The PDK used here is IHP SG13G2 with a modified .lib file: the timing, capacitance and power values were changed, while the .lef, .gds and wire RC files are unchanged. All results below are for the modified .lib, and differ from what the original PDK gives.

[config.mk]
export PLATFORM = ihp-sg13g2
export DESIGN_NAME = axis_sync_fifo
export DESIGN_NICKNAME = d
export VERILOG_FILES = /design/src/rtl/axis_sync_fifo.sv
export SDC_FILE = /design/constraint.sdc
export NUM_CORES = 1
export LEC_CHECK = 0
export BUFFER_PORTS_ARGS = -buffer_cell sg13g2_buf_2
export CAP_MARGIN = 0
export CORE_ASPECT_RATIO = 1.2
export CORE_MARGIN = 17
export CORE_UTILIZATION = 30
export DETAILED_ROUTE_END_ITERATION = 16
export LIB_FILES = /design/modified/sg13g2_stdcell_typ_1p20V_25C.lib
export PLACE_DENSITY = 0.57
export SYNTH_ARGS = -nofsm -noshare
export SYNTH_HDL_FRONTEND = slang
export SYNTH_SLANG_ARGS = --single-unit
[constraint.sdc]
create_clock -name aclk -period 2.8 [get_ports aclk]
set_input_delay 0.84 -clock aclk [delete_from_list [all_inputs] [get_ports aclk]]
set_output_delay 0.84 -clock aclk [all_outputs]
set_load 0.005 [all_outputs]
[src/rtl/axis_sync_fifo.sv]
// -----------------------------------------------------------------------------
// axis_sync_fifo
//
// Single-clock AXI4-Stream FIFO with first-word-fall-through output. Words
// are kept in a circular buffer addressed by a write pointer and a read
// pointer. A separate level counter tracks how many words are stored. Each
// word is stored together with its tuser and tlast sideband bits.
//
// Parameters
//   DATA_BYTES : tdata width in bytes (tdata is 8*DATA_BYTES bits), >= 1
//   DEPTH      : number of storage entries, >= 2, any value (not only 2^n)
//   AF_THRESH  : almost_full  asserts when level >= AF_THRESH (1..DEPTH)
//   AE_THRESH  : almost_empty asserts when level <= AE_THRESH (0..DEPTH-1)
//
// Ports
//   aclk           in   rising-edge clock for all state
//   rst            in   synchronous, active-high reset
//   s_axis_tdata   in   write data
//   s_axis_tvalid  in   write request
//   s_axis_tready  out  FIFO can accept a word (level != DEPTH)
//   s_axis_tuser   in   sideband bit, stored with the word
//   s_axis_tlast   in   packet end, stored with the word
//   m_axis_tdata   out  head-of-queue data (only meaningful while tvalid=1)
//   m_axis_tvalid  out  a head word is present (level != 0)
//   m_axis_tready  in   consumer accepts the head word
//   m_axis_tuser   out  sideband of the head word
//   m_axis_tlast   out  packet end of the head word
//   level          out  number of stored words, 0..DEPTH
//   almost_full    out  level >= AF_THRESH
//   almost_empty   out  level <= AE_THRESH
// -----------------------------------------------------------------------------
module axis_sync_fifo #(
  parameter int DATA_BYTES = 2,
  parameter int DEPTH      = 16,
  parameter int AF_THRESH  = DEPTH - 2,
  parameter int AE_THRESH  = 1,
  localparam int LW        = $clog2(DEPTH + 1)
) (
  input  logic                    aclk,
  input  logic                    rst,

  input  logic [8*DATA_BYTES-1:0] s_axis_tdata,
  input  logic                    s_axis_tvalid,
  output logic                    s_axis_tready,
  input  logic                    s_axis_tuser,
  input  logic                    s_axis_tlast,

  output logic [8*DATA_BYTES-1:0] m_axis_tdata,
  output logic                    m_axis_tvalid,
  input  logic                    m_axis_tready,
  output logic                    m_axis_tuser,
  output logic                    m_axis_tlast,

  output logic [LW-1:0]           level,
  output logic                    almost_full,
  output logic                    almost_empty
);

  localparam int DW = 8 * DATA_BYTES;
  // Pointer width: enough to address entries 0..DEPTH-1 (DEPTH >= 2, so >= 1).
  localparam int PW = $clog2(DEPTH);

  localparam logic [PW-1:0] PTR_LAST  = PW'(DEPTH - 1);
  localparam logic [LW-1:0] LVL_FULL  = LW'(DEPTH);
  localparam logic [LW-1:0] LVL_AF    = LW'(AF_THRESH);
  localparam logic [LW-1:0] LVL_AE    = LW'(AE_THRESH);

  // One storage entry: data plus the sideband that must travel with it.
  typedef struct packed {
    logic [DW-1:0] data;
    logic          user;
    logic          last;
  } entry_t;

  // ---------------------------------------------------------------------------
  // State
  // ---------------------------------------------------------------------------
  entry_t          mem_q [DEPTH];
  logic [PW-1:0]   wr_ptr_q, wr_ptr_d;
  logic [PW-1:0]   rd_ptr_q, rd_ptr_d;
  logic [LW-1:0]   level_q,  level_d;

  // ---------------------------------------------------------------------------
  // Handshakes
  // ---------------------------------------------------------------------------
  // Both ready and valid come only from the registered level. This keeps
  // m_axis_tready out of the s_axis_tready path. As a consequence, a full
  // FIFO refuses a write even in a cycle where it is also being read.
  logic wr_fire;
  logic rd_fire;
  entry_t wr_entry;
  entry_t head_entry;

  assign s_axis_tready = (level_q != LVL_FULL);
  assign m_axis_tvalid = (level_q != '0);

  // During reset the whole transfer is discarded, so no storage write occurs
  // and no pointer moves.
  assign wr_fire = s_axis_tvalid & s_axis_tready & ~rst;
  assign rd_fire = m_axis_tvalid & m_axis_tready & ~rst;

  assign wr_entry = '{data: s_axis_tdata, user: s_axis_tuser, last: s_axis_tlast};

  // ---------------------------------------------------------------------------
  // Next-state logic
  // ---------------------------------------------------------------------------
  // NOTE: each always_comb assigns defaults first, so every path drives every
  // output and no latch is inferred.
  always_comb begin
    wr_ptr_d = wr_ptr_q;
    rd_ptr_d = rd_ptr_q;
    level_d  = level_q;

    // The pointers wrap explicitly at DEPTH-1. This keeps the buffer correct
    // when DEPTH is not a power of two.
    if (wr_fire) begin
      wr_ptr_d = (wr_ptr_q == PTR_LAST) ? '0 : wr_ptr_q + PW'(1);
    end
    if (rd_fire) begin
      rd_ptr_d = (rd_ptr_q == PTR_LAST) ? '0 : rd_ptr_q + PW'(1);
    end

    // The level is unchanged when both transfers happen or when neither does.
    unique case ({wr_fire, rd_fire})
      2'b10:   level_d = level_q + LW'(1);
      2'b01:   level_d = level_q - LW'(1);
      default: level_d = level_q;
    endcase
  end

  // ---------------------------------------------------------------------------
  // Registers
  // ---------------------------------------------------------------------------
  // NOTE: sequential state uses non-blocking assignments only, so every flop
  // samples values from before the edge.
  always_ff @(posedge aclk) begin
    if (rst) begin
      wr_ptr_q <= '0;
      rd_ptr_q <= '0;
      level_q  <= '0;
    end else begin
      wr_ptr_q <= wr_ptr_d;
      rd_ptr_q <= rd_ptr_d;
      level_q  <= level_d;
    end
  end

  // NOTE: the storage array has no reset. Stale entries are never visible,
  // because m_axis_tvalid depends only on the level, and the level is cleared.
  always_ff @(posedge aclk) begin
    if (wr_fire) begin
      mem_q[wr_ptr_q] <= wr_entry;
    end
  end

  // ---------------------------------------------------------------------------
  // Outputs
  // ---------------------------------------------------------------------------
  // First-word-fall-through: the head entry is read combinationally from the
  // registered read pointer. A word written at edge N becomes visible after
  // edge N, and there is no same-cycle bypass. The head stays stable while the
  // consumer stalls, because rd_ptr_q moves only on a read transfer.
  assign head_entry   = mem_q[rd_ptr_q];
  assign m_axis_tdata = head_entry.data;
  assign m_axis_tuser = head_entry.user;
  assign m_axis_tlast = head_entry.last;

  assign level        = level_q;
  assign almost_full  = (level_q >= LVL_AF);
  assign almost_empty = (level_q <= LVL_AE);

endmodule

[ihp-sg13g2_excerpts/config.mk]
# Some lines of ihp-sg13g2/config.mk
# The design's config.mk overrides what is set with ?=.
export DONT_USE_CELLS += \
sg13g2_lgcp_1 \
sg13g2_sighold \
sg13g2_slgcp_1 \
sg13g2_dfrbp_2
export IO_PLACER_V ?= Metal2
export IO_PLACER_H ?= Metal3
export CORE_MARGIN ?= 17.5
export PLACE_DENSITY ?= 0.65
export MIN_ROUTING_LAYER    ?= Metal2
export MAX_ROUTING_LAYER    ?= Metal5
[ihp-sg13g2_excerpts/tech.lef]
# Some lines of ihp-sg13g2/lef/sg13g2_tech.lef
LAYER Metal1
  TYPE ROUTING ;
  DIRECTION HORIZONTAL ;
  PITCH 0.42 ;
  WIDTH 0.16 ;
END Metal1
LAYER Metal2
  TYPE ROUTING ;
  DIRECTION VERTICAL ;
  PITCH 0.48 ;
  WIDTH 0.20 ;
END Metal2
LAYER Metal3
  TYPE ROUTING ;
  DIRECTION HORIZONTAL ;
  PITCH 0.42 ;
  WIDTH 0.20 ;
END Metal3
LAYER Metal4
  TYPE ROUTING ;
  DIRECTION VERTICAL ;
  PITCH 0.48 ;
  WIDTH 0.20 ;
END Metal4
LAYER Metal5
  TYPE ROUTING ;
  DIRECTION HORIZONTAL ;
  PITCH 0.42 ;
  WIDTH 0.20 ;
END Metal5
# Some lines of ihp-sg13g2/lef/sg13g2_stdcell.lef
SITE CoreSite
  CLASS CORE ;
  SIZE 0.48 BY 3.78 ;
END CoreSite
[ihp-sg13g2_excerpts/setRC.tcl]
# Some lines of ihp-sg13g2/setRC.tcl
# Resistance in kohm and capacitance in pF, per um of wire. Final timing uses extracted values instead.
set_layer_rc -layer Metal2 -resistance 2.53519E-03 -capacitance 1.69121E-04
set_layer_rc -layer Metal3 -resistance 1.54329E-03 -capacitance 1.82832E-04
set_layer_rc -layer Metal4 -resistance 6.31424E-04 -capacitance 1.66454E-04
set_layer_rc -layer Metal5 -resistance 6.84051E-04 -capacitance 8.57431E-05
set_wire_rc -signal -resistance 2.07259E-03 -capacitance 1.73072E-04
set_wire_rc -clock -resistance 2.48603E-03 -capacitance 1.44812E-04
[ihp-sg13g2_excerpts/modified/cells.lib]
/* modified .lib (not the original values) */
/* Excerpt of the modified library that the flow read. Cells: for some kinds of gate, the type with
   the most total area after synthesis of the first run. Some cells of the worst setup path after
   layout of the first run are included. Some of that path's arcs have their delay table, with only
   the index points near the path's slews and loads. Where several tables fit an arc's edges, the
   slowest sets its delay; tables that set no delay on this path are left out. The other tables are
   samples, cut to their first index points. Other cells, attributes and tables are omitted. */
/* /design/modified/sg13g2_stdcell_typ_1p20V_25C.lib (modified) */
library (sg13g2_stdcell_typ_1p20V_25C) {
  delay_model : table_lookup;
  capacitive_load_unit (1,pf);
  leakage_power_unit : "1pW";
  time_unit : "1ns";
  voltage_unit : "1V";
  input_threshold_pct_fall : 50;
  input_threshold_pct_rise : 50;
  nom_voltage : 1.2;
  output_threshold_pct_fall : 50;
  output_threshold_pct_rise : 50;
  slew_lower_threshold_pct_fall : 20;
  slew_lower_threshold_pct_rise : 20;
  slew_upper_threshold_pct_fall : 80;
  slew_upper_threshold_pct_rise : 80;
  power_lut_template (POWER_7x7ds1) {
    variable_1 : input_transition_time;
    variable_2 : total_output_net_capacitance;
  }
  lu_table_template (TIMING_DELAY_7x7ds1) {
    variable_1 : input_net_transition;
    variable_2 : total_output_net_capacitance;
  }
  power_lut_template (passive_POWER_7x1ds1) {
    variable_1 : input_transition_time;
  }
  cell (sg13g2_a22oi_1) {
    area : 10.8486;
    cell_leakage_power : 181.913;
    pin (Y) {
      direction : "output";
      function : "!((A1*A2)+(B1*B2))";
      timing () {
        related_pin : "B1";
        timing_sense : negative_unate;
        timing_type : combinational;
        when : "(A1 * !A2)";
        cell_rise (TIMING_DELAY_7x7ds1) {
          index_1 ("0.0186, 0.0966, 0.174");
          index_2 ("0.001, 0.0234");
          values ( \
            "0.0627134, 0.208214", \
            "0.096353, 0.24775", \
            "0.119298, 0.285597" \
          );
        }
      }
    }
    pin (A1) {
      direction : "input";
      capacitance : 0.00220356;
      rise_capacitance : 0.0021872;
      fall_capacitance : 0.00221992;
    }
    pin (A2) {
      direction : "input";
      capacitance : 0.00219794;
      rise_capacitance : 0.00223441;
      fall_capacitance : 0.00216147;
    }
    pin (B1) {
      direction : "input";
      capacitance : 0.00215689;
      rise_capacitance : 0.00225429;
      fall_capacitance : 0.0020595;
    }
    pin (B2) {
      direction : "input";
      capacitance : 0.00214093;
      rise_capacitance : 0.00218594;
      fall_capacitance : 0.00209592;
    }
  }
  cell (sg13g2_and3_1) {
    area : 12.7008;
    cell_leakage_power : 140.796;
    pin (X) {
      direction : "output";
      function : "(A*B*C)";
      timing () {
        related_pin : "A";
        timing_sense : positive_unate;
        timing_type : combinational;
        cell_rise (TIMING_DELAY_7x7ds1) {
          index_1 ("0.0186, 0.0966");
          index_2 ("0.001, 0.0234");
          values ( \
            "0.0970924, 0.178749", \
            "0.131436, 0.213643" \
          );
        }
      }
    }
    pin (A) {
      direction : "input";
      capacitance : 0.00230751;
      rise_capacitance : 0.00230103;
      fall_capacitance : 0.00231398;
    }
    pin (B) {
      direction : "input";
      capacitance : 0.00228811;
      rise_capacitance : 0.00232644;
      fall_capacitance : 0.00224978;
    }
    pin (C) {
      direction : "input";
      capacitance : 0.00229546;
      rise_capacitance : 0.00234472;
      fall_capacitance : 0.0022462;
    }
  }
  cell (sg13g2_buf_2) {
    area : 9.072;
    pin (X) {
      direction : "output";
      function : "A";
      timing () {
        related_pin : "A";
        timing_sense : positive_unate;
        timing_type : combinational;
        cell_fall (TIMING_DELAY_7x7ds1) {
          index_1 ("0.0186, 0.0966");
          index_2 ("0.001, 0.0468");
          values ( \
            "0.0811934, 0.163015", \
            "0.129447, 0.212998" \
          );
        }
      }
    }
    pin (A) {
      direction : "input";
      capacitance : 0.00209541;
      rise_capacitance : 0.0021304;
      fall_capacitance : 0.00206042;
    }
  }
  cell (sg13g2_buf_8) {
    area : 23.5872;
    cell_leakage_power : 1018.25;
    pin (X) {
      direction : "output";
      function : "A";
      internal_power () {
        related_pin : "A";
        rise_power (POWER_7x7ds1) {
          index_1 ("0.0186, 0.0966, 0.174");
          index_2 ("0.001, 0.1872");
          values ( \
            "0.0531446, 0.0592227", \
            "0.0520978, 0.0563036", \
            "0.052752, 0.0554233" \
          );
        }
      }
    }
    pin (A) {
      direction : "input";
      capacitance : 0.00685262;
      rise_capacitance : 0.00696708;
      fall_capacitance : 0.00673818;
    }
  }
  cell (sg13g2_dfrbpq_1) {
    area : 48.9888;
    cell_leakage_power : 357.361;
    pin (Q) {
      direction : "output";
      function : "IQ";
      timing () {
        related_pin : "CLK";
        timing_sense : non_unate;
        timing_type : rising_edge;
        cell_rise (TIMING_DELAY_7x7ds1) {
          index_1 ("0.0186, 0.0966, 0.174");
          index_2 ("0.0234, 0.039, 0.0648");
          values ( \
            "0.259221, 0.3099, 0.393988", \
            "0.303851, 0.354667, 0.438336", \
            "0.333742, 0.384545, 0.468201" \
          );
        }
      }
    }
    pin (CLK) {
      direction : "input";
      capacitance : 0.00252041;
      rise_capacitance : 0.00270211;
      fall_capacitance : 0.00230842;
      internal_power () {
        rise_power (passive_POWER_7x1ds1) {
          index_1 ("0.0186, 0.0966, 0.174");
          values ( \
            "0.0125934, 0.012153, 0.0121831" \
          );
        }
      }
    }
    pin (D) {
      direction : "input";
      capacitance : 0.00129185;
      rise_capacitance : 0.00128267;
      fall_capacitance : 0.00130105;
    }
    pin (RESET_B) {
      direction : "input";
      capacitance : 0.00462886;
      rise_capacitance : 0.0046379;
      fall_capacitance : 0.00462133;
    }
    ff (IQ,IQN) {
      clear : "RESET_B'";
      clocked_on : "CLK";
      next_state : "D";
    }
  }
  cell (sg13g2_inv_1) {
    area : 5.4432;
    cell_leakage_power : 63.0032;
    pin (Y) {
      direction : "output";
      function : "!(A)";
      timing () {
        related_pin : "A";
        timing_sense : negative_unate;
        timing_type : combinational;
        cell_rise (TIMING_DELAY_7x7ds1) {
          index_1 ("0.0186, 0.0966");
          index_2 ("0.001, 0.0234");
          values ( \
            "0.0211816, 0.0874438", \
            "0.0410284, 0.1312" \
          );
        }
      }
    }
    pin (A) {
      direction : "input";
      capacitance : 0.0028101;
      rise_capacitance : 0.00286082;
      fall_capacitance : 0.0027594;
    }
  }
  cell (sg13g2_mux2_1) {
    area : 18.144;
    cell_leakage_power : 335.021;
    pin (X) {
      direction : "output";
      function : "(!S*A0)+(S*A1)";
      internal_power () {
        related_pin : "S";
        rise_power (POWER_7x7ds1) {
          index_1 ("0.0186, 0.0966");
          index_2 ("0.001, 0.0234");
          values ( \
            "0.011709, 0.0122", \
            "0.0115912, 0.0120573" \
          );
        }
      }
    }
    pin (A0) {
      direction : "input";
      capacitance : 0.002002;
      rise_capacitance : 0.00203257;
      fall_capacitance : 0.00197142;
    }
    pin (A1) {
      direction : "input";
      capacitance : 0.00207692;
      rise_capacitance : 0.00210737;
      fall_capacitance : 0.00204647;
    }
    pin (S) {
      direction : "input";
      capacitance : 0.00363622;
      rise_capacitance : 0.00366954;
      fall_capacitance : 0.0036029;
    }
  }
  cell (sg13g2_mux4_1) {
    area : 38.1024;
    pin (X) {
      direction : "output";
      function : "(A0*(!S0*!S1))+(A1*(S0*!S1))+(A2*(!S0*S1))+(A3*(S0*S1))";
      timing () {
        related_pin : "S1";
        timing_sense : negative_unate;
        timing_type : combinational;
        when : "(A1 * !A3 * S0)";
        cell_fall (TIMING_DELAY_7x7ds1) {
          index_1 ("0.0966, 0.174, 0.3294");
          index_2 ("0.001, 0.0234");
          values ( \
            "0.144419, 0.224978", \
            "0.166962, 0.246676", \
            "0.197324, 0.277104" \
          );
        }
      }
    }
    pin (A0) {
      direction : "input";
      capacitance : 0.00200333;
      rise_capacitance : 0.00203463;
      fall_capacitance : 0.00197202;
    }
    pin (A1) {
      direction : "input";
      capacitance : 0.00198701;
      rise_capacitance : 0.0020164;
      fall_capacitance : 0.00195764;
    }
    pin (A2) {
      direction : "input";
      capacitance : 0.00200236;
      rise_capacitance : 0.00203242;
      fall_capacitance : 0.0019723;
    }
    pin (A3) {
      direction : "input";
      capacitance : 0.00204682;
      rise_capacitance : 0.00207604;
      fall_capacitance : 0.0020176;
    }
    pin (S0) {
      direction : "input";
      capacitance : 0.00593912;
      rise_capacitance : 0.00707808;
      fall_capacitance : 0.00480017;
    }
    pin (S1) {
      direction : "input";
      capacitance : 0.003613;
      rise_capacitance : 0.00365278;
      fall_capacitance : 0.00357322;
    }
  }
  cell (sg13g2_nand2_1) {
    area : 7.2576;
    cell_leakage_power : 104.807;
    pin (Y) {
      direction : "output";
      function : "!(A*B)";
      timing () {
        related_pin : "A";
        timing_sense : negative_unate;
        timing_type : combinational;
        cell_fall (TIMING_DELAY_7x7ds1) {
          index_1 ("0.0186, 0.0966, 0.174, 0.3294");
          index_2 ("0.001, 0.0234, 0.039");
          values ( \
            "0.0310538, 0.127866, 0.193519", \
            "0.0545191, 0.170567, 0.237082", \
            "0.0677459, 0.207234, 0.278296", \
            "0.085834, 0.26487, 0.348235" \
          );
        }
      }
    }
    pin (A) {
      direction : "input";
      capacitance : 0.00294365;
      rise_capacitance : 0.00298619;
      fall_capacitance : 0.0029011;
    }
    pin (B) {
      direction : "input";
      capacitance : 0.00303768;
      rise_capacitance : 0.00315795;
      fall_capacitance : 0.0029174;
    }
  }
  cell (sg13g2_nor2_1) {
    area : 7.2576;
    cell_leakage_power : 86.2404;
    pin (Y) {
      direction : "output";
      function : "!(A+B)";
      timing () {
        related_pin : "A";
        timing_sense : negative_unate;
        timing_type : combinational;
        cell_rise (TIMING_DELAY_7x7ds1) {
          index_1 ("0.0186, 0.0966, 0.174");
          index_2 ("0.001, 0.0234, 0.039");
          values ( \
            "0.0411089, 0.169459, 0.257442", \
            "0.0642984, 0.199959, 0.288239", \
            "0.0768986, 0.226572, 0.315977" \
          );
        }
      }
    }
    pin (A) {
      direction : "input";
      capacitance : 0.00237173;
      rise_capacitance : 0.0023495;
      fall_capacitance : 0.00239396;
    }
    pin (B) {
      direction : "input";
      capacitance : 0.00227687;
      rise_capacitance : 0.00233436;
      fall_capacitance : 0.00221937;
    }
  }
  cell (sg13g2_o21ai_1) {
    area : 9.072;
    cell_leakage_power : 158.3;
    pin (Y) {
      direction : "output";
      function : "!((A1+A2)*B1)";
      timing () {
        related_pin : "A1";
        timing_sense : negative_unate;
        timing_type : combinational;
        cell_rise (TIMING_DELAY_7x7ds1) {
          index_1 ("0.0186, 0.0966");
          index_2 ("0.001, 0.0234, 0.039");
          values ( \
            "0.0481259, 0.161011, 0.238308", \
            "0.0686508, 0.184343, 0.261844" \
          );
        }
      }
    }
    pin (A1) {
      direction : "input";
      capacitance : 0.00246123;
      rise_capacitance : 0.00252885;
      fall_capacitance : 0.00239361;
    }
    pin (A2) {
      direction : "input";
      capacitance : 0.00243864;
      rise_capacitance : 0.0025751;
      fall_capacitance : 0.00230217;
    }
    pin (B1) {
      direction : "input";
      capacitance : 0.00234303;
      rise_capacitance : 0.00240872;
      fall_capacitance : 0.00227734;
    }
  }
  cell (sg13g2_or3_1) {
    area : 12.7008;
    cell_leakage_power : 113.388;
    pin (X) {
      direction : "output";
      function : "(A+B+C)";
      timing () {
        related_pin : "A";
        timing_sense : positive_unate;
        timing_type : combinational;
        cell_rise (TIMING_DELAY_7x7ds1) {
          index_1 ("0.0186, 0.0966, 0.174");
          index_2 ("0.001, 0.0234, 0.039");
          values ( \
            "0.0451895, 0.0925379, 0.123135", \
            "0.0738094, 0.121434, 0.152003", \
            "0.0932673, 0.141656, 0.172199" \
          );
        }
      }
    }
    pin (A) {
      direction : "input";
      capacitance : 0.00267206;
      rise_capacitance : 0.00268295;
      fall_capacitance : 0.00266117;
    }
    pin (B) {
      direction : "input";
      capacitance : 0.00260346;
      rise_capacitance : 0.00264131;
      fall_capacitance : 0.00256561;
    }
    pin (C) {
      direction : "input";
      capacitance : 0.00247517;
      rise_capacitance : 0.00257437;
      fall_capacitance : 0.00237598;
    }
  }
  cell (sg13g2_tiehi) {
    area : 7.2576;
    cell_leakage_power : 79.5506;
    pin (L_HI) {
      direction : "output";
      function : "1";
    }
  }
  cell (sg13g2_xnor2_1) {
    area : 14.5152;
    cell_leakage_power : 151.918;
    pin (Y) {
      direction : "output";
      function : "!(A^B)";
      timing () {
        related_pin : "A";
        timing_sense : non_unate;
        timing_type : combinational;
        cell_rise (TIMING_DELAY_7x7ds1) {
          index_1 ("0.0186, 0.0966, 0.174");
          index_2 ("0.001, 0.0234, 0.039");
          values ( \
            "0.0397092, 0.136083, 0.201733", \
            "0.0598146, 0.159566, 0.225482", \
            "0.0723045, 0.179848, 0.246333" \
          );
        }
      }
    }
    pin (A) {
      direction : "input";
      capacitance : 0.00545314;
      rise_capacitance : 0.00548533;
      fall_capacitance : 0.00542094;
    }
    pin (B) {
      direction : "input";
      capacitance : 0.00493566;
      rise_capacitance : 0.00495632;
      fall_capacitance : 0.004915;
    }
  }
}
Results with the modified .lib:
Use of the excerpt's cells after synthesis of the first run.
Cells by type: dfrbpq_1 (count 305, area 14941.6 µm²); mux2_1 (count 291, area 5279.9 µm²); mux4_1 (count 72, area 2743.4 µm²); buf_8 (count 32, area 754.8 µm²); a22oi_1 (count 36, area 390.5 µm²); nand2_1 (count 26, area 188.7 µm²); nor2_1 (count 14, area 101.6 µm²); buf_2 (count 11, area 99.8 µm²); or3_1 (count 6, area 76.2 µm²); xnor2_1 (count 4, area 58.1 µm²); o21ai_1 (count 5, area 45.4 µm²); and3_1 (count 3, area 38.1 µm²); inv_1 (count 5, area 27.2 µm²); tiehi (count 1, area 7.3 µm²); other types (20) (count 127, area 1509.6 µm²); all cells (count 938, area 26262.1 µm²).

Slew, load and delay along the final worst setup path of the first run. With extracted wires. A load is pins plus wire; the timer also models wire resistance, so a delay can differ from the table's value at that load.

Path type: reg2out. Launch clock arrival: 0.3501 ns.

Arcs: dfrbpq_1 (arc CLK->Q, edges rise->rise, wire delay to the input 0.0000 ns, input transition 0.0340 ns, load 0.0306 pF, arc delay 0.2910 ns, arrival at the output 0.6412 ns); buf_2 (arc A->X, edges rise->rise, wire delay to the input 0.0006 ns, input transition 0.1516 ns, load 0.0265 pF, arc delay 0.2005 ns, arrival at the output 0.8423 ns); buf_4 (arc A->X, edges rise->rise, wire delay to the input 0.0004 ns, input transition 0.0886 ns, load 0.0631 pF, arc delay 0.2113 ns, arrival at the output 1.0540 ns); buf_1 (arc A->X, edges rise->rise, wire delay to the input 0.0019 ns, input transition 0.1046 ns, load 0.0289 pF, arc delay 0.2216 ns, arrival at the output 1.2775 ns); mux4_1 (arc S1->X, edges rise->fall, wire delay to the input 0.0009 ns, input transition 0.1650 ns, load 0.0070 pF, arc delay 0.1856 ns, arrival at the output 1.4640 ns); a22oi_1 (arc B1->Y, edges fall->rise, wire delay to the input 0.0001 ns, input transition 0.0548 ns, load 0.0108 pF, arc delay 0.1432 ns, arrival at the output 1.6073 ns); nand2_1 (arc A->Y, edges rise->fall, wire delay to the input 0.0002 ns, input transition 0.1567 ns, load 0.0035 pF, arc delay 0.0796 ns, arrival at the output 1.6871 ns); buf_2 (arc A->X, edges fall->fall, wire delay to the input 0.0000 ns, input transition 0.0572 ns, load 0.0079 pF, arc delay 0.1174 ns, arrival at the output 1.8046 ns).

Arrival: 1.8047 ns. Required time: 1.9600 ns. Slack: 0.1553 ns.

Results with the modified .lib:
==> results of run 1 <==
path summary, 6_finish.rpt:
| check | slack (ns) | cells after the start | from | to |
|---|---|---|---|---|
| max | 0.16 | 7 | register | m_axis_tdata[8] |
| max reg2reg | 0.90 | 6 | level[3]$_SDFFE_PP0P_ | mem_q[12][17]$_DFFE_PP_ |
| min | 0.34 | 2 | rd_ptr_q[3]$_SDFFE_PP0P_ | register |
| min reg2reg | 0.34 | 2 | rd_ptr_q[3]$_SDFFE_PP0P_ | register |
routing by layer:
| metal | part of all wire (%) | wire length, um | global-route usage [%] | up-vias |
|---|---|---|---|---|
| Metal2 | 51 | 24300 | 13.1 | 3815 |
| Metal3 | 48 | 23200 | 10.1 | 57 |
| Metal4 | 0.87 | 417 | 0.0668 | 0 |
| Metal5 | 0 | 0 | 0 | - |
| Metal1 | - | - | - | 4312 |
synthesized netlist by cell type (9+ instances only):
library cell / count / share of area, %
sg13g2_dfrbpq_1: 305 / 57
sg13g2_mux2_1: 291 / 20
sg13g2_mux4_1: 72 / 10
sg13g2_buf_1: 54 / 1.5
sg13g2_a22oi_1: 36 / 1.5
sg13g2_buf_8: 32 / 2.9
sg13g2_nand2_1: 26 / 0.72
sg13g2_nand3_1: 16 / 0.55
sg13g2_nor2_1: 14 / 0.39
sg13g2_buf_2: 11 / 0.38
sg13g2_a21oi_1: 9 / 0.31
sg13g2_buf_16: 9 / 1.6
worst max-delay path, cell delays in order, from the launching register on:
cell and delay [ns]:
sg13g2_dfrbpq_1 0.29, sg13g2_buf_2 0.20, sg13g2_buf_4 0.21, sg13g2_buf_1 0.22, sg13g2_mux4_1 0.19, sg13g2_a22oi_1 0.14
sg13g2_nand2_1 0.08, sg13g2_buf_2 0.12
where the power goes:
part	total [uW]	internal [uW]	switching (uW)
logic	872	574	298
registers	7310	7220	94.4
clock network	4930	3730	1190
total	13100	11500	1580
what timing repair did:
| item | in CTS | in global routing |
|---|---|---|
| setup endpoints to repair | 11 | 15 |
| cloned | 0 | 0 |
| pin swaps | 0 | 0 |
| resized for setup | 4 | 12 |
cell families (layout without fill, tap and decap cells):
kind of cell	count (synthesis)	after routing	share of synthesized area [%]
buffers and inverters	114	237	6.58
multiplexers	363	363	30.6
flip-flops	305	305	56.9
AO/OA/AOI/OAI	53	53	2.12
AND/OR/NAND/NOR	98	98	3.60
XOR/XNOR	4	4	0.221
other	1	305	0.0276
final cells by class:
| class | count | area, um2 | share of cell area [%] |
|---|---|---|---|
| Clock buffer | 50 | 2270 | 7.42 |
| Clock inverter | 1 | 5.44 | 0.0178 |
| Inverter | 6 | 45.4 | 0.148 |
| Multi-Input combinational cell | 518 | 9590 | 31.4 |
| Sequential cell | 305 | 14900 | 48.9 |
| Tie cell | 305 | 2210 | 7.24 |
| Timing Repair Buffer | 180 | 1500 | 4.91 |
per-stage QoR:
| stage | area (um2) | std cells | power, uW | utilization, % |
|---|---|---|---|---|
| finish | 30600 | 1365 | 13100 | 35.3 |
| global route | 30600 | 1365 | 13400 | 35.3 |
| CTS | 30500 | 1365 | 13200 | 35.2 |
| detailed placement | 28200 | 1314 | 8260 | 32.6 |
| global placement | 28200 | 1314 | 8240 | 32.6 |
| floorplan | 28500 | 1242 | 8010 | - |
flip-flops by register name, summed over array words and instances (netlist names), named ones only:
name      count
rd_ptr_q      4
wr_ptr_q      4
mem_q       288
level         5
==> flow_summary.html, run 1 <==
<table>
<tr><th>Metric</th><th>Value</th></tr>
<tr><th colspan="2">Setup path</th></tr>
<tr><td>Type of the worst setup path</td><td>reg -&gt; out</td></tr>
<tr><td>Nature of the critical path startpoint</td><td>register</td></tr>
<tr><td>Critical-path maximum fanout</td><td>7</td></tr>
<tr><td>Critical Path RT</td><td>1.96 ns</td></tr>
<tr><td>Signal arrival time at the worst endpoint</td><td>about 1.8 ns</td></tr>
<tr><td>Critical path capture point type</td><td>primary output</td></tr>
<tr><th colspan="2">Timing</th></tr>
<tr><td>Setup ws final</td><td>between 0.15 and 0.2 ns</td></tr>
<tr><td>Fmax achieved</td><td>between 300 and 400 MHz</td></tr>
<tr><td>Number of endpoints failing setup at the final stage</td><td>0</td></tr>
<tr><td>RSZ-0062 raised after global routing</td><td>no</td></tr>
<tr><td>Transition time at the pin with the least slew margin</td><td>just under 0.6 ns</td></tr>
<tr><td>Number of max-fanout violations in the final report</td><td>0</td></tr>
<tr><td>Total negative slack</td><td>0 ns</td></tr>
<tr><td>Clock skew after layout</td><td>0.00994 ns</td></tr>
<tr><td>Worst relative slew slack</td><td>approximately 77%</td></tr>
<tr><td>Final Max Slew Viols</td><td>0</td></tr>
<tr><td>Final min period</td><td>~2.6 ns</td></tr>
<tr><td>Total count of hold-check failures in the final report</td><td>0</td></tr>
<tr><td>Period utilization</td><td>94.5%</td></tr>
<tr><td>Hold_ws</td><td>0.336 ns</td></tr>
<tr><th colspan="2">Routing</th></tr>
<tr><td>Routed Antenna Nets</td><td>0</td></tr>
<tr><td>Routed via count</td><td>a little over 8000</td></tr>
<tr><td>Average routed wire per standard cell</td><td>35.1 um</td></tr>
<tr><td>Residual DRC count</td><td>0</td></tr>
<tr><td>Vias per std cell</td><td>approximately 6</td></tr>
<tr><td>Final wirelength</td><td>47800 um</td></tr>
<tr><td>Initial DRC Count</td><td>a little under 300</td></tr>
<tr><td>DR pass1 iterations</td><td>4</td></tr>
<tr><th colspan="2">Floorplan</th></tr>
<tr><td>DIE HEIGHT</td><td>358 um</td></tr>
<tr><td>Total I/O pin count</td><td>between 40 and 50</td></tr>
<tr><td>Area of the die</td><td>approximately 0.11 mm2</td></tr>
<tr><td>Initial core utilization</td><td>between 30 and 40%</td></tr>
<tr><td>X dimension of the die</td><td>~300 um</td></tr>
<tr><td>Well-Tap Cells</td><td>0</td></tr>
<tr><td>Cell Rows</td><td>85</td></tr>
<tr><td>Floorplan core area</td><td>0.0867 mm2</td></tr>
<tr><th colspan="2">Synth</th></tr>
<tr><td>Portion of the post-synthesis area used by sequential elements</td><td>a little under three fifths</td></tr>
<tr><td>Post-synthesis instance area</td><td>roughly 0.026 mm2</td></tr>
<tr><td>Count of yosys warnings during synthesis</td><td>1</td></tr>
<tr><td>Average footprint of a synthesized cell</td><td>around 28 um2</td></tr>
<tr><td>Flip-flop and latch count after synthesis</td><td>305</td></tr>
<tr><td>Mapped Cells</td><td>between 900 and 1000</td></tr>
<tr><td>Number of distinct library cell variants in the gate-level netlist after synthesis</td><td>34</td></tr>
<tr><td>Most used flip-flop cell after synthesis</td><td>sg13g2_dfrbpq_1</td></tr>
<tr><th colspan="2">Clocking</th></tr>
<tr><td>Number of sinks on the clock net</td><td>between 300 and 400</td></tr>
<tr><td>Insertion delay of the later-clocked pin in the worst-skew pair</td><td>roughly 0.35 ns</td></tr>
<tr><td>Clock buffers created by TritonCTS</td><td>48</td></tr>
<tr><td>TritonCTS clock tree</td><td>done</td></tr>
<tr><td>Clock Tree Buf Depth</td><td>3</td></tr>
<tr><td>Post-CTS setup buffers</td><td>0</td></tr>
<tr><td>Buffer type at the clock tree root</td><td>sg13g2_buf_16</td></tr>
<tr><td>Number of levels the H-tree was split into</td><td>3</td></tr>
<tr><td>CTS clock-pin slew for the worst setup and hold paths</td><td>roughly 0.030 ns</td></tr>
<tr><td>CTS hold repair buffers</td><td>0</td></tr>
<tr><th colspan="2">Cells and area</th></tr>
<tr><td>Number of nets in the layout</td><td>roughly 1400</td></tr>
<tr><td>Highest-count cells in the layout ignoring fill and taps</td><td>305 x sg13g2_tiehi, 304 x sg13g2_dfrbpq_1, 291 x sg13g2_mux2_1</td></tr>
<tr><td>Ant. Diodes</td><td>0</td></tr>
<tr><td>Filler instances</td><td>5307</td></tr>
<tr><td>Share of final-layout standard cells stronger than drive strength 1</td><td>11.1%</td></tr>
<tr><td>Syn-to-layout area delta</td><td>16.4%</td></tr>
<tr><td>Most common cell after layout, fill and taps aside</td><td>sg13g2_tiehi</td></tr>
<tr><th colspan="2">GRT</th></tr>
<tr><td>GR Util All Layers</td><td>between 5 and 6%</td></tr>
<tr><td>Maximum number of pins on one net before global-route repair</td><td>9</td></tr>
<tr><td>Antenna violations before repair</td><td>0</td></tr>
<tr><td>Global-route wire length before repair</td><td>slightly above 70000 um</td></tr>
<tr><td>Total congestion overflow</td><td>0</td></tr>
<tr><td>Vias in the first global route</td><td>about 9100</td></tr>
<tr><th colspan="2">Run</th></tr>
<tr><td>Number of max-capacitance violations reported</td><td>0</td></tr>
<tr><th colspan="2">Min path</th></tr>
<tr><td>Class of the tightest hold or removal check</td><td>reg -&gt; reg</td></tr>
<tr><th colspan="2">Placement</th></tr>
<tr><td>Number of I/O port buffers</td><td>48</td></tr>
<tr><td>Half-perimeter wire length of the detailed placement result</td><td>about 35000 um</td></tr>
<tr><td>Setup Slack @ Placement</td><td>0.221 ns</td></tr>
<tr><td>Placer congestion estimate</td><td>between 0.4 and 0.5</td></tr>
<tr><th colspan="2">Power</th></tr>
<tr><td>Leak Pwr</td><td>between 4 and 5 uW</td></tr>
<tr><td>Maximum ir drop on the vdd rail</td><td>just under 0.007 V</td></tr>
<tr><td>Power per standard cell area</td><td>429 mW/mm2</td></tr>
<tr><th colspan="2">Status</th></tr>
<tr><td>Result of the run</td><td>finished, final reports clean</td></tr>
</table>
Note: power is estimated with default switching activity, not from simulation.
==> run 2, diff against run 1 <==
--- a/config.mk
+++ b/config.mk
@@ -7,12 +7,14 @@
 export LEC_CHECK = 0
 export BUFFER_PORTS_ARGS = -buffer_cell sg13g2_buf_2
 export CAP_MARGIN = 0
+export CELL_PAD_IN_SITES_DETAIL_PLACEMENT = 1
+export CELL_PAD_IN_SITES_GLOBAL_PLACEMENT = 1
 export CORE_ASPECT_RATIO = 1.2
 export CORE_MARGIN = 17
 export CORE_UTILIZATION = 30
 export DETAILED_ROUTE_END_ITERATION = 16
 export LIB_FILES = /design/modified/sg13g2_stdcell_typ_1p20V_25C.lib
-export PLACE_DENSITY = 0.57
+export PLACE_DENSITY = 0.62
 export SYNTH_ARGS = -nofsm -noshare
 export SYNTH_HDL_FRONTEND = slang
 export SYNTH_SLANG_ARGS = --single-unit
Results with the modified .lib:
==> run 2 against run 1 <==
Effect of this change: critical endpoint is now m_axis_tdata[6]; critical path depth did not move; worst hold slack got worse by 0.015 ns; via count fell by 0.56%; setup slack barely moved.
==> flow_summary.html, run 2 (synthesized netlist as in run 1, its figures left out) <==
<table>
<tr><th>Metric</th><th>Value</th></tr>
<tr><th colspan="2">Routing</th></tr>
<tr><td>Average routed wire per standard cell</td><td>36.6 um (+4.4%)</td></tr>
<tr><td>Residual DRC count</td><td>0 (unchanged)</td></tr>
<tr><td>Final wirelength</td><td>50000 um (+4.6%)</td></tr>
<tr><td>Routed Antenna Nets</td><td>0 (unchanged)</td></tr>
<tr><td>Vias per std cell</td><td>5.95 (-0.78%)</td></tr>
<tr><td>Routed via count</td><td>8138 (-0.56%)</td></tr>
<tr><td>Initial DRC Count</td><td>234 (-20%)</td></tr>
<tr><td>DR pass1 iterations</td><td>4 (unchanged)</td></tr>
<tr><th colspan="2">Min path</th></tr>
<tr><td>Worst hold stages</td><td>2 (unchanged)</td></tr>
<tr><td>Class of the tightest hold or removal check</td><td>reg -&gt; reg</td></tr>
<tr><td>HP Start</td><td>rd_ptr_q[3]$_SDFFE_PP0P_</td></tr>
<tr><th colspan="2">GRT</th></tr>
<tr><td>Total congestion overflow</td><td>0 (unchanged)</td></tr>
<tr><td>Vias in the first global route</td><td>9386 (+3.2%)</td></tr>
<tr><td>Global-route wire length before repair</td><td>74800 um (+5.5%)</td></tr>
<tr><td>Antenna violations before repair</td><td>0 (unchanged)</td></tr>
<tr><td>GR Util All Layers</td><td>6.07% (+0.32 points)</td></tr>
<tr><td>Maximum number of pins on one net before global-route repair</td><td>9 (unchanged)</td></tr>
<tr><th colspan="2">Cells and area</th></tr>
<tr><td>Share of final-layout standard cells stronger than drive strength 1</td><td>11.1% (+0.049 points)</td></tr>
<tr><td>Number of nets in the layout</td><td>1389 (+0.22%)</td></tr>
<tr><td>Flip-flop count of the largest register after layout</td><td>288 (unchanged)</td></tr>
<tr><td>Biggest registers after layout</td><td>mem_q x288, level x5</td></tr>
<tr><td>Most common cell after layout, fill and taps aside</td><td>sg13g2_tiehi</td></tr>
<tr><td>Highest-count cells in the layout ignoring fill and taps</td><td>305 x sg13g2_tiehi, 304 x sg13g2_dfrbpq_1, 291 x sg13g2_mux2_1</td></tr>
<tr><td>Design area</td><td>0.0306 mm2 (+0.20%)</td></tr>
<tr><td>Ant. Diodes</td><td>0 (unchanged)</td></tr>
<tr><td>Syn-to-layout area delta</td><td>16.6%</td></tr>
<tr><td>Register with the highest flop count</td><td>mem_q</td></tr>
<tr><th colspan="2">Setup path</th></tr>
<tr><td>Source of the worst register-to-register timing path</td><td>level[3]$_SDFFE_PP0P_</td></tr>
<tr><td>Setup slack of the most critical reg-to-reg path</td><td>0.93 ns (+0.03 ns)</td></tr>
<tr><td>Count of cells along the worst register-to-register path</td><td>6 (unchanged)</td></tr>
<tr><td>Type of the worst setup path</td><td>reg -&gt; out</td></tr>
<tr><td>CP max-delay cell</td><td>sg13g2_dfrbpq_1</td></tr>
<tr><td>Worst r2r dst</td><td>mem_q[15][1]$_DFFE_PP_</td></tr>
<tr><td>Nature of the critical path startpoint</td><td>register</td></tr>
<tr><td>Critical path capture point type</td><td>primary output</td></tr>
<tr><td>Number of buffer and inverter stages on the critical path</td><td>4 (unchanged)</td></tr>
<tr><td>Worst path cell trace</td><td>buf_8 &gt; buf_4 &gt; buf_2 &gt; mux4_1 &gt; a22oi_1 &gt; nand2_1 &gt; buf_2</td></tr>
<tr><td>Longest individual stage delay on the worst path</td><td>0.28 ns (about the same)</td></tr>
<tr><td>Signal arrival time at the worst endpoint</td><td>1.80 ns (about the same)</td></tr>
<tr><td>Category of cells accounting for the largest share of critical-path delay</td><td>buffers and inverters</td></tr>
<tr><td>Critical-path maximum fanout</td><td>8 (+1)</td></tr>
<tr><td>Dominant cell type by count on the critical path</td><td>sg13g2_buf_2</td></tr>
<tr><td>Critical Path RT</td><td>1.96 ns (about the same)</td></tr>
<tr><th colspan="2">Clocking</th></tr>
<tr><td>Number of sinks on the clock net</td><td>305 (unchanged)</td></tr>
<tr><td>Number of levels the H-tree was split into</td><td>3 (unchanged)</td></tr>
<tr><td>Insertion delay of the later-clocked pin in the worst-skew pair</td><td>0.36 ns (about the same)</td></tr>
<tr><td>CTS clock-pin slew for the worst setup and hold paths</td><td>0.03 ns (about the same)</td></tr>
<tr><td>Clock Tree Buf Depth</td><td>3 (unchanged)</td></tr>
<tr><td>CTS hold repair buffers</td><td>0 (unchanged)</td></tr>
<tr><td>TritonCTS clock tree</td><td>done</td></tr>
<tr><td>Clock buffers created by TritonCTS</td><td>48 (unchanged)</td></tr>
<tr><td>Buffer type at the clock tree root</td><td>sg13g2_buf_16</td></tr>
<tr><th colspan="2">Placement</th></tr>
<tr><td>Half-perimeter wire length of the detailed placement result</td><td>37000 um (+5.9%)</td></tr>
<tr><td>Placer congestion estimate</td><td>0.468 (unchanged)</td></tr>
<tr><td>Cell area reported after detailed placement</td><td>0.0282 mm2 (unchanged)</td></tr>
<tr><td>Number of I/O port buffers</td><td>48 (unchanged)</td></tr>
<tr><th colspan="2">Floorplan</th></tr>
<tr><td>Initial core utilization</td><td>30.3% (unchanged)</td></tr>
<tr><td>DIE HEIGHT</td><td>358 um (unchanged)</td></tr>
<tr><td>Floorplan core area</td><td>0.0867 mm2 (unchanged)</td></tr>
<tr><td>Well-Tap Cells</td><td>0 (unchanged)</td></tr>
<tr><td>Cell Rows</td><td>85 (unchanged)</td></tr>
<tr><td>Area of the die</td><td>0.109 mm2 (unchanged)</td></tr>
<tr><td>X dimension of the die</td><td>304 um (unchanged)</td></tr>
<tr><td>Total I/O pin count</td><td>49 (unchanged)</td></tr>
<tr><th colspan="2">Timing</th></tr>
<tr><td>Clock skew after layout</td><td>0.00870 ns (-0.00124 ns)</td></tr>
<tr><td>Final min period</td><td>2.64 ns (-0.000261 ns)</td></tr>
<tr><td>Total count of hold-check failures in the final report</td><td>0 (unchanged)</td></tr>
<tr><td>RSZ-0062 raised after global routing</td><td>no</td></tr>
<tr><td>Transition time at the pin with the least slew margin</td><td>0.458 ns (-0.131 ns)</td></tr>
<tr><td>Number of endpoints failing setup at the final stage</td><td>0 (unchanged)</td></tr>
<tr><td>Final Max Slew Viols</td><td>0 (unchanged)</td></tr>
<tr><td>Period utilization</td><td>94.4% (about the same)</td></tr>
<tr><td>Worst relative slew slack</td><td>81.7% (+5.2 points)</td></tr>
<tr><td>Fmax achieved</td><td>378 MHz (about the same)</td></tr>
<tr><td>Number of max-fanout violations in the final report</td><td>0 (unchanged)</td></tr>
<tr><th colspan="2">Power</th></tr>
<tr><td>Overall power</td><td>13100 uW (+0.25%)</td></tr>
<tr><td>Maximum ir drop on the vdd rail</td><td>0.00985 V (+43%)</td></tr>
<tr><td>Leak Pwr</td><td>4.83 uW (-2.8%)</td></tr>
<tr><td>Power per standard cell area</td><td>429 mW/mm2 (about the same)</td></tr>
<tr><th colspan="2">Status</th></tr>
<tr><td>Result of the run</td><td>finished, final reports clean</td></tr>
<tr><th colspan="2">Run</th></tr>
<tr><td>Number of max-capacitance violations reported</td><td>0 (unchanged)</td></tr>
</table>
run 2: cell types whose count changed in the layout (fill, tap and decap cells not counted):
cell            delta
sg13g2_buf_1       +3
sg13g2_buf_2       -3
sg13g2_buf_8       +2
sg13g2_buf_4       +1
sg13g2_nor2b_1     -1
sg13g2_nor2b_2     +1
run 2: worst min-delay path, cell delays in order, from the launching register on:
cell,delay [ns]
sg13g2_dfrbpq_1,0.20
sg13g2_xnor2_1,0.05
sg13g2_nor2_1,0.03
run 2: worst max path at each step:
stage,end,cells past startpoint,slack [ns],from
CTS,m_axis_tdata[6],6,-0.0008,register
floorplan,m_axis_tdata[12],5,0.94,register
detailed placement,m_axis_tdata[11],7,0.23,register
global placement,m_axis_tdata[11],7,0.25,register
global route,m_axis_tdata[6],7,0.001,register
finish,m_axis_tdata[6],7,0.16,register
run 2: power by group:
group	switching, uW	internal, uW	total [uW]
Combinational	313	577	890
Clock	1200	3730	4930
Sequential	101	7220	7320
run 2: what timing repair did:
action / in CTS / in global routing
pin swaps: 1 / 0
resized for setup: 12 / 10
setup buffers: 0 / 3
endpoints found under the setup margin: 17 / 17
gates cloned: 0 / 0
run 2: layout make-up:
cell class,count,area (um2)
clock buffers,50,2270
clock inverters,1,5.44
fillers,5634,56000
inverters,6,45.4
multi-input cells,518,9600
flip-flops and latches,305,14900
tie cells,305,2210
repair buffers,183,1560
run 2: per-stage QoR:
step	TNS [ns]	std cells	setup slack (ns)	util [%]	hold WS, ns
floorplan	0	1242	0.936	-	0.300
global placement	0	1314	0.255	32.6	0.317
detailed placement	0	1314	0.233	32.6	0.325
CTS	-0.000811	1365	-0.000811	35.3	0.329
global route	0	1368	0.00131	35.3	0.346
finish	0	1368	0.156	35.3	0.321
run 2: metal layers:
metal	track usage (%)	vias to the layer above	wire (um)	part of all wire [%]
Metal5	0	-	0	0
Metal4	0	0	214	0.43
Metal3	10.1	41	23200	46
Metal2	14.6	3777	26600	53
Metal1	-	4320	-	-
==> run 3, diff against run 2 <==
--- a/config.mk
+++ b/config.mk
@@ -11,10 +11,11 @@
 export CELL_PAD_IN_SITES_GLOBAL_PLACEMENT = 1
 export CORE_ASPECT_RATIO = 1.2
 export CORE_MARGIN = 17
-export CORE_UTILIZATION = 30
+export CORE_UTILIZATION = 43
 export DETAILED_ROUTE_END_ITERATION = 16
 export LIB_FILES = /design/modified/sg13g2_stdcell_typ_1p20V_25C.lib
-export PLACE_DENSITY = 0.62
+export PLACE_DENSITY = 0.8
+export RECOVER_POWER = 100
 export SYNTH_ARGS = -nofsm -noshare
 export SYNTH_HDL_FRONTEND = slang
 export SYNTH_SLANG_ARGS = --single-unit
Results with the modified .lib:
==> run 3 against run 2 <==
Effect of this change: power is 3.3% lower; first-iteration DRC count is 53% higher; register-to-register slack worse by 0.52 ns; largest power group unchanged; clock power is 7.9% lower; largest cell class unchanged; critical path type unchanged; combinational power is 4.8% lower; die area is 27% lower.
==> flow_summary.html, run 3 (synthesized netlist as in run 1, its figures left out) <==
<table>
<tr><th>Metric</th><th>Value</th></tr>
<tr><th colspan="2">Status</th></tr>
<tr><td>Result of the run</td><td>finished, final reports clean</td></tr>
<tr><th colspan="2">Setup path</th></tr>
<tr><td>Source of the worst register-to-register timing path</td><td>level[3]$_SDFFE_PP0P_</td></tr>
<tr><td>Critical Path RT</td><td>1.96 ns (about the same)</td></tr>
<tr><td>Signal arrival time at the worst endpoint</td><td>1.82 ns (+0.02 ns)</td></tr>
<tr><td>Critical-path maximum fanout</td><td>8 (unchanged)</td></tr>
<tr><td>Setup slack of the most critical reg-to-reg path</td><td>0.41 ns (-0.52 ns)</td></tr>
<tr><td>Longest individual stage delay on the worst path</td><td>0.38 ns (+0.10 ns)</td></tr>
<tr><td>Worst path cell trace</td><td>buf_1 &gt; mux4_1 &gt; a22oi_1 &gt; nand2_1 &gt; buf_1</td></tr>
<tr><td>Critical path capture point type</td><td>primary output</td></tr>
<tr><td>CP max-delay cell</td><td>sg13g2_buf_1</td></tr>
<tr><td>Type of the worst setup path</td><td>reg -&gt; out</td></tr>
<tr><td>Nature of the critical path startpoint</td><td>register</td></tr>
<tr><td>Dominant cell type by count on the critical path</td><td>sg13g2_buf_1</td></tr>
<tr><th colspan="2">Floorplan</th></tr>
<tr><td>DIE HEIGHT</td><td>305 um (-15%)</td></tr>
<tr><td>Cell Rows</td><td>71 (-16%)</td></tr>
<tr><td>Total I/O pin count</td><td>49 (unchanged)</td></tr>
<tr><td>X dimension of the die</td><td>260 um (-15%)</td></tr>
<tr><td>Well-Tap Cells</td><td>0 (unchanged)</td></tr>
<tr><td>Floorplan core area</td><td>0.0604 mm2 (-30%)</td></tr>
<tr><td>Area of the die</td><td>0.0791 mm2 (-27%)</td></tr>
<tr><td>Initial core utilization</td><td>43.5% (+13 points)</td></tr>
<tr><th colspan="2">Clocking</th></tr>
<tr><td>TritonCTS clock tree</td><td>done</td></tr>
<tr><td>Clock Tree Buf Depth</td><td>3 (unchanged)</td></tr>
<tr><td>Number of levels the H-tree was split into</td><td>3 (unchanged)</td></tr>
<tr><td>Buffer type at the clock tree root</td><td>sg13g2_buf_8</td></tr>
<tr><td>Number of sinks on the clock net</td><td>305 (unchanged)</td></tr>
<tr><td>Post-CTS setup buffers</td><td>0 (unchanged)</td></tr>
<tr><td>Clock buffers created by TritonCTS</td><td>48 (unchanged)</td></tr>
<tr><td>Insertion delay of the later-clocked pin in the worst-skew pair</td><td>0.41 ns (+0.05 ns)</td></tr>
<tr><td>CTS clock-pin slew for the worst setup and hold paths</td><td>0.04 ns (about the same)</td></tr>
<tr><th colspan="2">Routing</th></tr>
<tr><td>DR pass1 iterations</td><td>4 (unchanged)</td></tr>
<tr><td>Vias per std cell</td><td>6.06 (+1.9%)</td></tr>
<tr><td>Average routed wire per standard cell</td><td>36.0 um (-1.6%)</td></tr>
<tr><td>Residual DRC count</td><td>0 (unchanged)</td></tr>
<tr><td>Routed via count</td><td>8227 (+1.1%)</td></tr>
<tr><td>Initial DRC Count</td><td>359 (+53%)</td></tr>
<tr><td>Routed Antenna Nets</td><td>0 (unchanged)</td></tr>
<tr><td>Final wirelength</td><td>48800 um (-2.4%)</td></tr>
<tr><th colspan="2">Timing</th></tr>
<tr><td>Clock skew after layout</td><td>0.0116 ns (+0.00286 ns)</td></tr>
<tr><td>Number of max-fanout violations in the final report</td><td>0 (unchanged)</td></tr>
<tr><td>Worst relative slew slack</td><td>66.7% (-15 points)</td></tr>
<tr><td>Total count of hold-check failures in the final report</td><td>0 (unchanged)</td></tr>
<tr><td>Fmax achieved</td><td>375 MHz (-0.74%)</td></tr>
<tr><td>Total negative slack</td><td>0 ns (unchanged)</td></tr>
<tr><td>RSZ-0062 raised after global routing</td><td>no</td></tr>
<tr><td>Number of endpoints failing setup at the final stage</td><td>0 (unchanged)</td></tr>
<tr><td>Final Max Slew Viols</td><td>0 (unchanged)</td></tr>
<tr><td>Final min period</td><td>2.66 ns (+0.0197 ns)</td></tr>
<tr><td>Period utilization</td><td>95.1% (+0.70 points)</td></tr>
<tr><td>Transition time at the pin with the least slew margin</td><td>0.834 ns (+0.377 ns)</td></tr>
<tr><th colspan="2">Run</th></tr>
<tr><td>Number of max-capacitance violations reported</td><td>0 (unchanged)</td></tr>
<tr><th colspan="2">Cells and area</th></tr>
<tr><td>Share of final-layout standard cells stronger than drive strength 1</td><td>7.66% (-3.4 points)</td></tr>
<tr><td>Register with the highest flop count</td><td>mem_q</td></tr>
<tr><td>Biggest registers after layout</td><td>mem_q x288, level x5</td></tr>
<tr><td>Cell Count, Final, Fillers Out</td><td>1357 (-0.80%)</td></tr>
<tr><td>Highest-count cells in the layout ignoring fill and taps</td><td>305 x sg13g2_tiehi, 303 x sg13g2_dfrbpq_1, 291 x sg13g2_mux2_1</td></tr>
<tr><td>Syn-to-layout area delta</td><td>15.0%</td></tr>
<tr><td>Number of nets in the layout</td><td>1378 (-0.79%)</td></tr>
<tr><td>Most common cell after layout, fill and taps aside</td><td>sg13g2_tiehi</td></tr>
<tr><td>Flip-flop count of the largest register after layout</td><td>288 (unchanged)</td></tr>
<tr><td>Ant. Diodes</td><td>0 (unchanged)</td></tr>
<tr><th colspan="2">GRT</th></tr>
<tr><td>GR Util All Layers</td><td>8.14% (+2.1 points)</td></tr>
<tr><td>Global-route wire length before repair</td><td>73800 um (-1.3%)</td></tr>
<tr><td>Antenna violations before repair</td><td>0 (unchanged)</td></tr>
<tr><td>Total congestion overflow</td><td>0 (unchanged)</td></tr>
<tr><td>Maximum number of pins on one net before global-route repair</td><td>9 (unchanged)</td></tr>
<tr><td>Vias in the first global route</td><td>9281 (-1.1%)</td></tr>
<tr><th colspan="2">Power</th></tr>
<tr><td>Power per standard cell area</td><td>421 mW/mm2 (-1.9%)</td></tr>
<tr><td>Maximum ir drop on the vdd rail</td><td>0.0104 V (+5.4%)</td></tr>
<tr><td>Leak Pwr</td><td>2.61 uW (-46%)</td></tr>
<tr><th colspan="2">Min path</th></tr>
<tr><td>Class of the tightest hold or removal check</td><td>reg -&gt; reg</td></tr>
<tr><td>HP Start</td><td>rd_ptr_q[3]$_SDFFE_PP0P_</td></tr>
<tr><th colspan="2">Placement</th></tr>
<tr><td>Number of I/O port buffers</td><td>48 (unchanged)</td></tr>
<tr><td>Half-perimeter wire length of the detailed placement result</td><td>35600 um (-4.0%)</td></tr>
<tr><td>DP Cell Count</td><td>1306 (-0.61%)</td></tr>
<tr><td>Placer congestion estimate</td><td>0.475 (+1.4%)</td></tr>
</table>
## run 3: through the flow
stage	hold WS (ns)	util (%)	area [um2]	power, uW	setup slack [ns]
2_1_floorplan	0.300	-	28500	8010	0.936
3_3_place_gp	0.318	46.6	28200	8220	0.341
3_5_place_dp	0.314	46.6	28200	8250	0.340
4_1_cts	0.326	50.1	30300	12700	0.00825
5_1_grt	0.352	50.0	30200	13000	0.00742
6_report	0.323	50.0	30200	12700	0.136
## run 3: path summary, 6_finish.rpt
path,to,cells after the start
setup / recovery,m_axis_tlast,5
setup reg to reg,mem_q[4][1]$_DFFE_PP_,6
hold / removal,register,2
hold reg to reg,register,2
## run 3: layout make-up
class,count,area (um2)
Fill cell,3561,30200
Tie cell,305,2210
Sequential cell,305,14900
Inverter,6,45.4
Clock inverter,1,5.44
Clock buffer,50,2070
Timing Repair Buffer,172,1380
Multi-Input combinational cell,518,9530
## run 3: power by group
part | switching (uW) | internal, uW | total (uW)
Clock | 1150 | 3380 | 4540
Sequential | 104 | 7210 | 7320
Combinational | 296 | 551 | 847
## run 3: what timing repair did
| action | 4_1_cts | 5_1_grt |
|---|---|---|
| cloned | 0 | 0 |
| hold endpoints to repair | 0 | 0 |
| hold buffers | 0 | 0 |
| resized for setup | 7 | 19 |
| setup endpoints to repair | 16 | 16 |
## run 3: worst max-delay path, delay by kind of cell (launching register included)
family          cells  cell delay (ns)
compound gates      1             0.15
flops               1             0.32
mux                 1             0.33
simple gates        1             0.11
buf+inv             2             0.51
## run 3: per-layer routing
layer / routed length (um) / GRT usage [%] / vias up
Metal5: 0 / 0 / -
Metal4: 617 / 0.0164 / 0
Metal3: 21800 / 13.0 / 72
Metal2: 26400 / 20.3 / 3854
Metal1: - / - / 4301
